===== config.mk =====
export PLATFORM = ihp-sg13g2
export DESIGN_NAME = jt1943_inputs
export DESIGN_NICKNAME = d
export VERILOG_FILES = /design/src/rtl/jt1943_inputs_pkg.sv /design/src/rtl/jt1943_inputs_coin.sv /design/src/rtl/jt1943_inputs.sv
export SDC_FILE = /design/constraint.sdc
export NUM_CORES = 1
export LEC_CHECK = 0
export BUFFER_PORTS_ARGS = -buffer_cell sg13g2_buf_2
export CORE_MARGIN = 25
export CORE_UTILIZATION = 55
export CTS_BUF_LIST = sg13g2_buf_4 sg13g2_buf_8
export DETAILED_ROUTE_END_ITERATION = 8
export GPL_ROUTABILITY_DRIVEN = 0
export PLACE_DENSITY = 0.8
export SYNTH_ARGS = -nofsm -noshare
export SYNTH_HDL_FRONTEND = slang
export SYNTH_SLANG_ARGS = --single-unit

===== constraint.sdc =====
create_clock -name clk -period 1.7 [get_ports clk]
set_input_delay 0.085 -clock clk [delete_from_list [all_inputs] [get_ports clk]]
set_output_delay 0.085 -clock clk [all_outputs]
set_load 0.02 [all_outputs]

===== src/rtl/jt1943_inputs_pkg.sv =====
// Shared definitions for the 1943 cabinet input conditioner: coin FSM states,
// joystick bit positions, debounce vector layout and the loop-macro helper.
package jt1943_inputs_pkg;

    typedef enum logic [1:0] {
        ST_IDLE  = 2'd0,
        ST_PULSE = 2'd1,
        ST_GAP   = 2'd2
    } coin_state_t;

    localparam int JOY_DIR0 = 0;
    localparam int JOY_DIR3 = 3;
    localparam int JOY_BUT1 = 4;
    localparam int JOY_BUT2 = 5;
    localparam int JOY_BUT3 = 6;

    // Layout of the 19-bit debounce vector
    localparam int BIT_START   = 0;
    localparam int BIT_COIN    = 2;
    localparam int BIT_JOY1    = 4;
    localparam int BIT_JOY2    = 11;
    localparam int BIT_SERVICE = 18;
    localparam int N_DEB       = 19;

    // Button 3 (active low) pulls buttons 1 and 2 low with it.
    function automatic logic [6:0] loop_macro(input logic [6:0] d);
        logic [6:0] r;
        r = d;
        r[JOY_DIR3:JOY_DIR0] = d[JOY_DIR3:JOY_DIR0];
        r[JOY_BUT1] = d[JOY_BUT1] & d[JOY_BUT3];
        r[JOY_BUT2] = d[JOY_BUT2] & d[JOY_BUT3];
        return r;
    endfunction

endpackage


===== src/rtl/jt1943_inputs_coin.sv =====
// One coin slot: counts debounced coin insertions into a small saturating queue
// and replays them as frame-timed active-low pulses separated by a minimum gap.
module jt1943_inputs_coin
    import jt1943_inputs_pkg::*;
#(
    parameter int COIN_FRAMES = 4,
    parameter int COIN_GAP    = 8
) (
    input  logic       clk,
    input  logic       rst_n,
    input  logic       frame,
    input  logic       coin,
    output logic       pulse_n,
    output logic [1:0] pend
);

    coin_state_t state_reg, state_next;
    logic [7:0]  cnt_reg, cnt_next;
    logic [1:0]  pend_reg, pend_next;
    logic        out_reg, out_next;
    logic        coin_l_reg;
    logic        fall;
    logic        inc;
    logic        dec;

    // A held switch produces a single falling edge, so it counts once.
    assign fall = coin_l_reg & ~coin;

    always_ff @(posedge clk or negedge rst_n) begin
        if (!rst_n) begin
            state_reg  <= ST_IDLE;
            cnt_reg    <= 8'd0;
            pend_reg   <= 2'd0;
            out_reg    <= 1'b1;
            coin_l_reg <= 1'b1;
        end else begin
            state_reg  <= state_next;
            cnt_reg    <= cnt_next;
            pend_reg   <= pend_next;
            out_reg    <= out_next;
            coin_l_reg <= coin;
        end
    end

    always_comb begin
        state_next = state_reg;
        cnt_next   = cnt_reg;
        out_next   = out_reg;
        dec        = 1'b0;
        inc        = fall && (pend_reg != 2'd3);
        case (state_reg)
            ST_IDLE: begin
                out_next = 1'b1;
                if (pend_reg != 2'd0) begin
                    dec        = 1'b1;
                    state_next = ST_PULSE;
                    cnt_next   = 8'(COIN_FRAMES);
                    out_next   = 1'b0;
                end
            end
            ST_PULSE: begin
                out_next = 1'b0;
                if (frame) begin
                    if (cnt_reg <= 8'd1) begin
                        cnt_next   = 8'(COIN_GAP);
                        state_next = ST_GAP;
                        out_next   = 1'b1;
                    end else begin
                        cnt_next = cnt_reg - 8'd1;
                    end
                end
            end
            ST_GAP: begin
                out_next = 1'b1;
                if (frame) begin
                    if (cnt_reg <= 8'd1) begin
                        cnt_next   = 8'd0;
                        state_next = ST_IDLE;
                    end else begin
                        cnt_next = cnt_reg - 8'd1;
                    end
                end
            end
            default: begin
                state_next = ST_IDLE;
                cnt_next   = 8'd0;
                out_next   = 1'b1;
            end
        endcase

        // Simultaneous insert and dispatch cancel out.
        pend_next = pend_reg;
        if (inc && !dec) begin
            pend_next = pend_reg + 2'd1;
        end else if (dec && !inc) begin
            pend_next = pend_reg - 2'd1;
        end
    end

    assign pulse_n = out_reg;
    assign pend    = pend_reg;

endmodule


===== src/rtl/jt1943_inputs.sv =====
// Cabinet input conditioner for jt1943_game: per-bit debounce on a slow tick,
// the button-3 loop macro, and two frame-synchronous coin pulse shapers.
module jt1943_inputs
    import jt1943_inputs_pkg::*;
#(
    parameter int TICK_DIV    = 48000,
    parameter int DEB_TICKS   = 4,
    parameter int COIN_FRAMES = 4,
    parameter int COIN_GAP    = 8
) (
    input  logic       clk,
    input  logic       rst_n,
    input  logic       LVBL,
    input  logic [1:0] start_raw,
    input  logic [1:0] coin_raw,
    input  logic [6:0] joy1_raw,
    input  logic [6:0] joy2_raw,
    input  logic       service_raw,
    output logic [1:0] start_button,
    output logic [1:0] coin_input,
    output logic [6:0] joystick1,
    output logic [6:0] joystick2,
    output logic       service,
    output logic [3:0] coin_pend
);

    localparam logic [2:0]  DEB_LAST = 3'(DEB_TICKS - 1);
    localparam logic [15:0] DIV_LAST = 16'(TICK_DIV - 1);

    logic [N_DEB-1:0] raw;
    logic [N_DEB-1:0] deb_reg, deb_next;
    logic [15:0]      div_reg;
    logic             tick;
    logic             lvbl_l_reg;
    logic             frame;
    logic [1:0]       start_reg;
    logic [6:0]       joy1_reg, joy2_reg;
    logic             service_reg;

    assign raw = {service_raw, joy2_raw, joy1_raw, coin_raw, start_raw};

    assign tick = (div_reg == DIV_LAST);

    always_ff @(posedge clk or negedge rst_n) begin
        if (!rst_n) begin
            div_reg <= 16'd0;
        end else begin
            div_reg <= tick ? 16'd0 : div_reg + 16'd1;
        end
    end

    // The flip happens on the tick that would bring the counter to DEB_TICKS,
    // so the counter itself never needs to hold that value.
    genvar gi;
    generate
        for (gi = 0; gi < N_DEB; gi = gi + 1) begin : g_deb
            logic [2:0] cnt_reg;
            logic       differ;
            logic       flip;

            assign differ        = raw[gi] != deb_reg[gi];
            assign flip          = tick && differ && (cnt_reg == DEB_LAST);
            assign deb_next[gi]  = flip ? raw[gi] : deb_reg[gi];

            always_ff @(posedge clk or negedge rst_n) begin
                if (!rst_n) begin
                    cnt_reg <= 3'd0;
                end else if (tick) begin
                    if (differ && !flip) begin
                        cnt_reg <= cnt_reg + 3'd1;
                    end else begin
                        cnt_reg <= 3'd0;
                    end
                end
            end
        end
    endgenerate

    // Outputs are registered from deb_next so they land with the debounced state.
    always_ff @(posedge clk or negedge rst_n) begin
        if (!rst_n) begin
            deb_reg     <= '1;
            start_reg   <= 2'b11;
            joy1_reg    <= 7'h7f;
            joy2_reg    <= 7'h7f;
            service_reg <= 1'b1;
        end else begin
            deb_reg     <= deb_next;
            start_reg   <= deb_next[BIT_START +: 2];
            joy1_reg    <= loop_macro(deb_next[BIT_JOY1 +: 7]);
            joy2_reg    <= loop_macro(deb_next[BIT_JOY2 +: 7]);
            service_reg <= deb_next[BIT_SERVICE];
        end
    end

    // Reset value 0 keeps a low LVBL at release from looking like a falling edge.
    always_ff @(posedge clk or negedge rst_n) begin
        if (!rst_n) begin
            lvbl_l_reg <= 1'b0;
        end else begin
            lvbl_l_reg <= LVBL;
        end
    end

    assign frame = lvbl_l_reg & ~LVBL;

    generate
        for (gi = 0; gi < 2; gi = gi + 1) begin : g_coin
            jt1943_inputs_coin #(
                .COIN_FRAMES (COIN_FRAMES),
                .COIN_GAP    (COIN_GAP)
            ) u_coin (
                .clk     (clk),
                .rst_n   (rst_n),
                .frame   (frame),
                .coin    (deb_reg[BIT_COIN + gi]),
                .pulse_n (coin_input[gi]),
                .pend    (coin_pend[2*gi +: 2])
            );
        end
    endgenerate

    assign start_button = start_reg;
    assign joystick1    = joy1_reg;
    assign joystick2    = joy2_reg;
    assign service      = service_reg;

endmodule

==> metrics.txt, run 1 <==
H-tree Lvls 5; post-route non-filler standard cell count 760; failing checks max-fanout violations; Worst Setup End Kind register; setup bufs post-CTS 0; Net count, final 781; final hold vios 0; drt via density 6.17; wire length per cell 23.4 um; Die Width 193 um; CTS tree done; Rows 37; RSZ-0062 raised after global routing false; die height roughly 190 um; min-delay worst type input port to register; R2R Path End g_deb[12].cnt_reg[1]; tap cells 0; skew final 0.0115 ns; post-route ant nets 0; initial antenna violation count 0; R2R cell count 7; leak pwr 532 nW; DR WL Metal3 7350 um; clock tree root driver cell buf_8; YS warnings 1; largest net degree at the start of global routing 17; flip-flop and latch area 6120 um^2; max reg flops 57; critical path type register to register; syn avg cell area 17.3 um^2; fin crit share 92.9%; Yosys cell types 34; DRC Markers 0; sequential area share after synthesis 54.6%; port bufs 44; Area Overhead vs Synth 14.1%; hold path endpoint joystick1[2]; Mapped Nets 670; final WL ~18000 um; PwrDens 611 nW/um^2; Clock Pin Slew Worst Setup and Hold Paths 0.02 ns; critical path fanouts, max 8; peak supply drop 5.87 mV; worst setup path start div_reg[0]; Skew-Pair Late Insertion Delay 0.30 ns; fraction of layout cells with a size suffix above 1 about 17%; first-pass GRT wire length approximately 30000 um; hold path depth 3; Detail Placement HPWL roughly 13000 um; Setup TNS 0 ns; Pins Over Slew Limit 0; placed instance count 705; Filler cells 954; vias around 4700; startpoint types register; gr usage total about 6.7%; most common cell type on the critical path o21ai_1; Iter 0 DRT Violations 217; Worst Max-Slew Pin Slew about 0.24 ns; die area 37200 um^2; Slew headroom 90.3%; grt ovf 0; clock tree buffer depth 3; Metal4 wire len 480 um; max-fanout violation count 1; core area 19900 um^2; CTS buffer count 49; register bit total from synthesis 125; WL Metal2 9950 um; Cell Chain, Critical Path and4_1 -> and4_2 -> nand2_2 -> buf_2 -> buf_1 -> o21ai_1 -> o21ai_1; Mapped Cells around 650; Worst R2R Start div_reg[0]; min Tclk post-route 1.58 ns; DR pass1 iterations 5; ys flop type dfrbpq_1; min-delay src joy1_raw[2]; number of global-route vias before repair 4807; worst reg2reg setup slack around 0.12 ns; CP arrival 1.75 ns; area of the multi-input gates 4410 um^2; final setup fails 0; worst path required time 1.87 ns; final hold slack 0.0217 ns; Max stage delay on crit path 0.28 ns; Initial Util 56.5%; Post-Syn Area 11200 um^2; Antenna Cells 0; Worst path slowest cell and4_2; # clock sinks around 130; fmax 633 MHz; max-cap viol count 0; status complete, but fails checks; Ports 45
layout by cell type, fill, tap and decap left out, types with 3 or more instances in the layout:
cell,count
xnor2_1,24
nand2_1,66
nand2b_1,30
nor2b_1,44
nand4_1,5
nand2_2,15
a22oi_1,5
buf_2,50
or2_1,3
o21ai_1,70
xor2_1,10
a21oi_1,37
buf_8,50
buf_1,41
dlygate4sd3_1,3
a21o_1,4
inv_1,51
nor3_1,14
mux2_1,21
and2_1,5
dfrbpq_1,125
and4_1,3
nor2_1,37
nand3_1,21
nor4_2,3
nor3_2,10
per-layer routing:
| layer | track usage (%) | part of all wire (%) | up-vias |
|---|---|---|---|
| Metal5 | 0 | 0.22 | - |
| Metal4 | 0.0606 | 2.7 | 3 |
| Metal3 | 9.96 | 41 | 103 |
| Metal2 | 17.7 | 56 | 2120 |
| Metal1 | - | - | 2466 |
stage by stage:
| step | setup slack, ns | cell area, um^2 | util (%) | total power [mW] |
|---|---|---|---|---|
| floorplan | 0.375 | 11200 | - | 4.59 |
| global placement | 0.201 | 11600 | 58.2 | 4.73 |
| detailed placement | 0.110 | 11600 | 58.2 | 4.76 |
| CTS | 0.0672 | 12800 | 64.2 | 7.84 |
| global route | 0.0124 | 12800 | 64.4 | 8.07 |
| finish | 0.120 | 12800 | 64.4 | 7.82 |
synth_stat cells, types with 5 or more instances:
library cell,instances,area (um^2)
dfrbpq_1,125,6120
nor3_1,14,127
o21ai_1,70,635
a22oi_1,5,54.2
nor3_2,10,163
buf_2,5,45.4
xnor2_1,24,348
nand2_1,66,479
and2_1,6,54.4
nand4_1,5,54.4
mux2_1,21,381
nor2b_1,44,399
nand2b_1,30,272
xor2_1,10,145
nand2_2,15,163
nand3_1,21,191
a21oi_1,37,336
inv_1,48,261
buf_1,20,145
buf_8,6,142
nor2_1,37,269
worst max-delay path: cells and delay by family, from the launching register on:
| family | cells | cell delay [ns] |
|---|---|---|
| AOI/OAI and AO/OA | 2 | 0.19 |
| buffers and inverters | 2 | 0.33 |
| DFF | 1 | 0.23 |
| and+or+nand+nor | 3 | 0.69 |
timing repair:
item                       4_1_cts  5_1_grt
hold endpoints to repair         1        2
hold buffers                     1        2
setup endpoints to repair        0       13
resized for setup                0        5
area by class of cell:
| class | count | share of cell area (%) |
|---|---|---|
| clock buffer | 49 | 9.03 |
| clock inverter | 3 | 0.128 |
| inverter | 48 | 2.04 |
| multi-input combinational | 439 | 34.4 |
| sequential | 125 | 47.8 |
| timing repair buffer | 96 | 6.55 |
worst max-delay path by stage:
stage	end	slack, ns	cells after the start
final	g_deb[12].cnt_reg[1]	0.12	7
after global routing	g_deb[12].cnt_reg[1]	0.01	7
after CTS	g_deb[12].cnt_reg[1]	0.07	7
after detailed placement	g_deb[12].cnt_reg[1]	0.11	7
after global placement	g_deb[14].cnt_reg[1]	0.20	7
after floorplan	deb_reg[3]	0.37	9
report_power, final:
part	switching, mW	internal, mW
Sequential	0.0904	4.11
Clock	0.962	2.11
Combinational	0.329	0.221
Total	1.38	6.44
logic make-up after synthesis:
group	count (synthesis)	share of synthesized area, %
mux	21	3.39
simple gates	266	21.6
xor+xnor	34	4.40
compound gates	118	9.84
buf+inv	84	6.21
flops	125	54.6
Power figures use the tool's default switching activity.
==> run 2, diff against run 1 <==
--- a/config.mk
+++ b/config.mk
@@ -6,7 +6,7 @@
 export NUM_CORES = 1
 export LEC_CHECK = 0
 export BUFFER_PORTS_ARGS = -buffer_cell sg13g2_buf_2
-export CORE_MARGIN = 25
+export CORE_MARGIN = 20
 export CORE_UTILIZATION = 55
 export CTS_BUF_LIST = sg13g2_buf_4 sg13g2_buf_8
 export DETAILED_ROUTE_END_ITERATION = 8
==> metrics.txt, run 2 (synthesis results as in run 1) <==
status complete, but fails checks; failing checks max-fanout violations; H-tree Lvls 5 (unchanged); Iter 0 DRT Violations 228 (+5.1%); most frequent cells in the layout 125 x dfrbpq_1, 70 x o21ai_1, 66 x nand2_1, 51 x inv_1, 50 x buf_2; tap cells 0 (unchanged); Clock Pin Slew Worst Setup and Hold Paths 0.02 ns (about the same); Setup TNS 0 ns (unchanged); peak supply drop 4.32 mV (-26%); Worst R2R Start div_reg[0]; Slew headroom 90.1% (-0.17 points); largest net degree at the start of global routing 17 (unchanged); Psw 1.37 mW (-0.95%); CTS tree done; final setup fails 0 (unchanged); vias 4649 (-0.92%); worst path required time 1.87 ns (about the same); min-delay worst type input port to register; die height 183 um (-5.2%); minimum setup slack after placement 0.266 ns (+0.156 ns); Initial Util 56.3% (-0.19 points); max-fanout violation count 1 (unchanged); Cell Chain, Critical Path and4_1 -> and4_1 -> nand2_2 -> buf_4 -> buf_2 -> nor3_2 -> mux2_1; Ports 45 (unchanged); critical path type register to register; Comb power frac 7.0% (about the same); Rows 37 (unchanged); clock tree buffer depth 3 (unchanged); post-place instance area 11600 um^2 (about the same); final hold vios 0 (unchanged); fmax 691 MHz (+9.1%); initial antenna violation count 0 (unchanged); Worst Max-Slew Pin Slew 0.247 ns (+0.00433 ns); RSZ-0062 raised after global routing false; DR pass1 iterations 4 (-1); Pins Over Slew Limit 0 (unchanged); most common cell after layout, fill and taps aside dfrbpq_1; wire length per cell 23.1 um (-1.4%); Die Width 183 um (-5.2%); Pint 6.44 mW (about the same); Reg power frac 53.8% (about the same); Clk pwr share 39.2% (about the same); startpoint types register; PwrDens 612 nW/um^2 (+0.15%); Max stage delay on crit path 0.23 ns (-0.05 ns); finished layout cell area 12800 um^2 (-0.35%); CTS buffer count 49 (unchanged); DRC Markers 0 (unchanged); max-cap viol count 0 (unchanged); leak pwr 536 nW (+0.93%); # clock sinks 125 (unchanged); grt ovf 0 (unchanged); sw frac 17.5% (-0.13 points); port bufs 44 (unchanged); Worst path slowest cell and4_1; Antenna Cells 0 (unchanged); number of global-route vias before repair 4758 (-1.0%); min Tclk post-route 1.45 ns (-0.132 ns); min-delay src joy2_raw[1]; most common cell type on the critical path and4_1; drt via density 6.14 (-0.52%); Skew-Pair Late Insertion Delay 0.29 ns (about the same); CP arrival 1.62 ns (-0.13 ns); Worst Slack Setup Final 0.252 ns (+0.132 ns); critical path fanouts, max 8 (unchanged); gr usage total 7.30% (+0.59 points); max reg flops 57 (unchanged); worst setup path start div_reg[0]; skew final 0.00461 ns (-0.00692 ns); Worst Setup End Kind register; Detail Placement HPWL 13000 um (-0.61%); clock tree root driver cell buf_8; core area 19900 um^2 (+0.34%); fin crit share 85.2% (-7.8 points); final WL 17500 um (-1.8%); die area 33400 um^2 (-10%); CTS resizes 0 (unchanged); Net count, final 778 (-0.38%); post-route ant nets 0 (unchanged); first-pass GRT wire length 29300 um (-0.54%); Area Overhead vs Synth 13.7%; fraction of layout cells with a size suffix above 1 17.3% (-0.063 points)
==> run 2: cell types whose count changed in the layout (fill, tap and decap cells not counted), sizes merged <==
cell / previous run / this run
dlygate4sd3: 3 / 1
buf: 142 / 141
==> run 2: per-stage QoR <==
stage / utilization (%) / std cells / total power [mW] / hold WS, ns
after floorplan: - / 648 / 4.59 / 0.117
after global placement: 58.0 / 704 / 4.73 / 0.192
after detailed placement: 58.0 / 704 / 4.76 / 0.195
after CTS: 64.0 / 757 / 7.83 / 0.00482
after global routing: 64.0 / 757 / 8.05 / 0.00658
final: 64.0 / 757 / 7.80 / 0.0164
==> run 2: routing by layer <==
metal	track usage, %	routed length, um
Metal2	19.6	9860
Metal3	10.6	7190
Metal4	0.108	438
Metal5	0	0
==> run 2: layout make-up <==
type	instances	area, um^2
clock inverters	3	16.3
clock buffers	49	1160
inverters	48	261
fillers	959	7180
flip-flops and latches	125	6120
repair buffers	93	797
multi-input cells	439	4410
==> run 2: power groups by stage <==
stage | combinational, mW | sequential [mW] | clock, mW
global route | 0.610 | 4.21 | 3.23
detailed placement | 0.535 | 4.23 | 0
global placement | 0.511 | 4.22 | 0
floorplan | 0.391 | 4.20 | 0
finish | 0.543 | 4.20 | 3.06
CTS | 0.541 | 4.20 | 3.08
==> run 2: worst max-delay path: cells and delay by family, from the launching register on <==
family / cells / cell delay (ns)
buf+inv: 2 / 0.25
flops: 1 / 0.22
mux: 1 / 0.17
simple gates: 4 / 0.68
==> run 2: timing repair <==
action | CTS | global route
hold buffers | 1 | 0
endpoints found under the hold margin | 1 | 0
setup buffers | 0 | 0
==> run 2: path summary, 6_finish.rpt <==
check	endpoint	depth (start not counted)	slack, ns
setup / recovery	joystick2[3]	7	0.25
hold / removal	joystick2[1]	3	0.02
setup reg to reg	joystick2[3]	7	0.25
hold reg to reg	g_coin[0].u_coin.coin_l_reg	0	0.26
max in group asynchronous	g_deb[12].cnt_reg[1]	4	1.03
min in group asynchronous	div_reg[2]	2	0.14
==> run 3, diff against run 2 <==
--- a/config.mk
+++ b/config.mk
@@ -5,13 +5,14 @@
 export SDC_FILE = /design/constraint.sdc
 export NUM_CORES = 1
 export LEC_CHECK = 0
+export ABC_AREA = 1
 export BUFFER_PORTS_ARGS = -buffer_cell sg13g2_buf_2
 export CORE_MARGIN = 20
 export CORE_UTILIZATION = 55
 export CTS_BUF_LIST = sg13g2_buf_4 sg13g2_buf_8
 export DETAILED_ROUTE_END_ITERATION = 8
 export GPL_ROUTABILITY_DRIVEN = 0
-export PLACE_DENSITY = 0.8
+export PLACE_DENSITY = 0.81
 export SYNTH_ARGS = -nofsm -noshare
 export SYNTH_HDL_FRONTEND = slang
 export SYNTH_SLANG_ARGS = --single-unit
==> metrics.txt, run 3 <==
most common cell after layout, fill and taps aside dfrbpq_1; die height 176 um (-3.7%); most frequent cells in the layout 123 x dfrbpq_1, 102 x nor2_1, 96 x inv_1, 65 x a21oi_1, 62 x nand2_1; worst reg2reg setup slack 0.07 ns (-0.18 ns); Rows 35 (-5.4%); worst path required time 2.00 ns (+0.13 ns); Die Width 176 um (-3.7%); Iter 0 DRT Violations 179 (-21%); ys flop type dfrbpq_1; vias 4489 (-3.4%); area leader, netlist dfrbpq_1; largest net degree at the start of global routing 17 (unchanged); Initial Util 56.7% (+0.44 points); DR pass1 iterations 4 (unchanged); Pins Over Slew Limit 0 (unchanged); area of the multi-input gates 3390 um^2 (-23%); core area 18000 um^2 (-9.9%); sequential area share after synthesis 60.1% (+5.5 points); status complete, but fails checks; initial antenna violation count 0 (unchanged); clock tree root driver cell buf_4; number of global-route vias before repair 4454 (-6.4%); Cell Chain, Critical Path nand2_2 -> nor3_2 -> nand4_1 -> buf_2 -> nor3_2 -> nand4_1 -> nor3_2 -> buf_1 -> xor2_1; DRC Markers 0 (unchanged); Ports 45 (unchanged); leak pwr 453 nW (-16%); syn avg cell area 16.5 um^2 (-4.8%); post-route ant nets 0 (unchanged); critical path fanouts, max 4 (-4); Mapped Nets 640 (-4.5%); drt via density 5.89 (-4.1%); Worst R2R Start div_reg[0]; Yosys cell types 27 (-21%); port bufs 44 (unchanged); final setup fails 0 (unchanged); post-route non-filler standard cell count 762 (+0.66%); R2R cell count 9 (+2); min Tclk post-route 1.63 ns (+0.180 ns); max-fanout violation count 1 (unchanged); die area 31000 um^2 (-7.2%); Area contributors post-synth dfrbpq_1 60%, nor2_1 7.3%, a21oi_1 5.8%; Worst Setup End Kind register; final hold vios 0 (unchanged); Slew headroom 87.3% (-2.8 points); placed instance count 679 (-3.6%); # clock sinks 125 (unchanged); max-cap viol count 0 (unchanged); fin crit share 95.8% (+11 points); register bit total from synthesis 125 (unchanged); Area Overhead vs Synth 17.7%; flip-flop and latch area 6130 um^2 (about the same); Skew-Pair Late Insertion Delay 0.43 ns (+0.14 ns); Clock Pin Slew Worst Setup and Hold Paths 0.04 ns (+0.02 ns); Antenna Cells 0 (unchanged); final WL 16700 um (-4.7%); cell with the most instances after synthesis dfrbpq_1; fmax 614 MHz (-11%); YS warnings 1 (unchanged); CTS buffer count 49 (unchanged); Detail Placement HPWL 11900 um (-8.4%); final core occ 66.8% (+2.8 points); CTS tree done; area share of the largest cell type after synthesis 60.1% (+5.5 points); CP arrival 1.93 ns (+0.31 ns); PwrDens 628 nW/um^2 (+2.7%); Net count, final 783 (+0.64%); wire length per cell 21.9 um (-5.4%); failing checks max-fanout violations; clock tree buffer depth 3 (unchanged); min-delay worst type input port to asynchronous set/reset pin; most common cell type on the critical path nor3_2; fraction of layout cells with a size suffix above 1 14.6% (-2.7 points); Worst path slowest cell dfrbpq_2; R2R Path End div_reg[14]; Mapped Cells 618 (-4.6%); skew final 0.0108 ns (+0.00614 ns); H-tree Lvls 5 (unchanged); first-pass GRT wire length 26800 um (-8.6%); tap cells 0 (unchanged); Filler cells 835 (-13%); Post-Syn Area 10200 um^2 (-9.2%); startpoint types register; Max stage delay on crit path 0.21 ns (-0.02 ns); max reg flops 57 (unchanged); gr usage total 7.29% (-0.011 points); Post-synth top cells 125 x dfrbpq_1, 102 x nor2_1, 93 x inv_1; peak supply drop 10.1 mV (+130%); Worst Max-Slew Pin Slew 0.318 ns (+0.0706 ns); critical path type register to register; grt ovf 0 (unchanged)
[run 3: changes by cell type in the layout (fill, tap and decap cells not counted), sizes merged, moves of 5 or more]
cell,change
a21oi,+30
and2,-6
dlygate4sd3,+19
inv,+46
mux2,-21
nand2,-15
nand2b,-19
nand3,-12
nor2,+65
nor2b,-26
nor3,+5
o21ai,-47
xor2,-7
[run 3: how the worst max path moves through the flow]
stage | start | end | slack, ns | cells past startpoint
5_1_grt | div_reg[0] | div_reg[13] | -0.007 | 11
3_5_place_dp | div_reg[0] | joystick1[5] | 0.06 | 10
3_3_place_gp | div_reg[0] | joystick1[4] | 0.22 | 10
4_1_cts | div_reg[0] | joystick1[4] | 0.01 | 10
2_1_floorplan | div_reg[0] | div_reg[15] | 0.34 | 9
6_report | div_reg[0] | div_reg[14] | 0.07 | 9
[run 3: layout make-up]
cell class                      count  share of cell area, %
Sequential cell                   125                   51.0
Inverter                           94                   4.28
Clock inverter                      3                  0.136
Multi-Input combinational cell    377                   28.2
Clock buffer                       49                   7.13
Timing Repair Buffer              114                   9.17
[run 3: where the power goes]
part / internal (mW) / switching [mW]
sequential: 4.18 / 0.103
clock: 1.40 / 0.845
combinational: 0.373 / 0.634
[run 3: kinds of logic (layout without fill, tap and decap cells)]
| family | Yosys count | count (layout) | synth area share [%] |
|---|---|---|---|
| and+or+nand+nor | 250 | 250 | 19.9 |
| AOI/OAI and AO/OA | 96 | 96 | 8.84 |
| DFF | 125 | 125 | 60.1 |
| buffers and inverters | 116 | 260 | 6.78 |
| xor gates and xnor gates | 31 | 31 | 4.41 |
[run 3: layer usage]
metal	part of all wire (%)	wire length, um	track usage [%]
Metal4	2.5	420	0
Metal5	0	0	0
Metal3	41	6810	10.7
Metal2	57	9430	19.6
[run 3: per-stage QoR]
step	area, um^2	total power, mW	hold slack [ns]	worst slack, ns	TNS, ns
3_5_place_dp	10700	5.30	0.182	0.0610	0
5_1_grt	12000	7.82	0.0171	-0.00693	-0.0135
2_1_floorplan	10200	5.01	0.117	0.343	0
3_3_place_gp	10700	5.25	0.183	0.222	0
6_report	12000	7.54	0.0183	0.0716	0
4_1_cts	11900	7.55	0.0222	0.0115	0
[run 3: what timing repair did]
action / in CTS / in global routing
setup buffers: 0 / 11
setup endpoints to repair: 0 / 24
hold buffers: 20 / 0
gates resized for setup: 0 / 4
endpoints found under the hold margin: 62 / 0
[run 3: worst max-delay path, delay by kind of cell, from the launching register on]
family	cells	cell delay, ns
buf+inv	2	0.25
flops	1	0.21
simple gates	6	0.95
xor+xnor	1	0.10
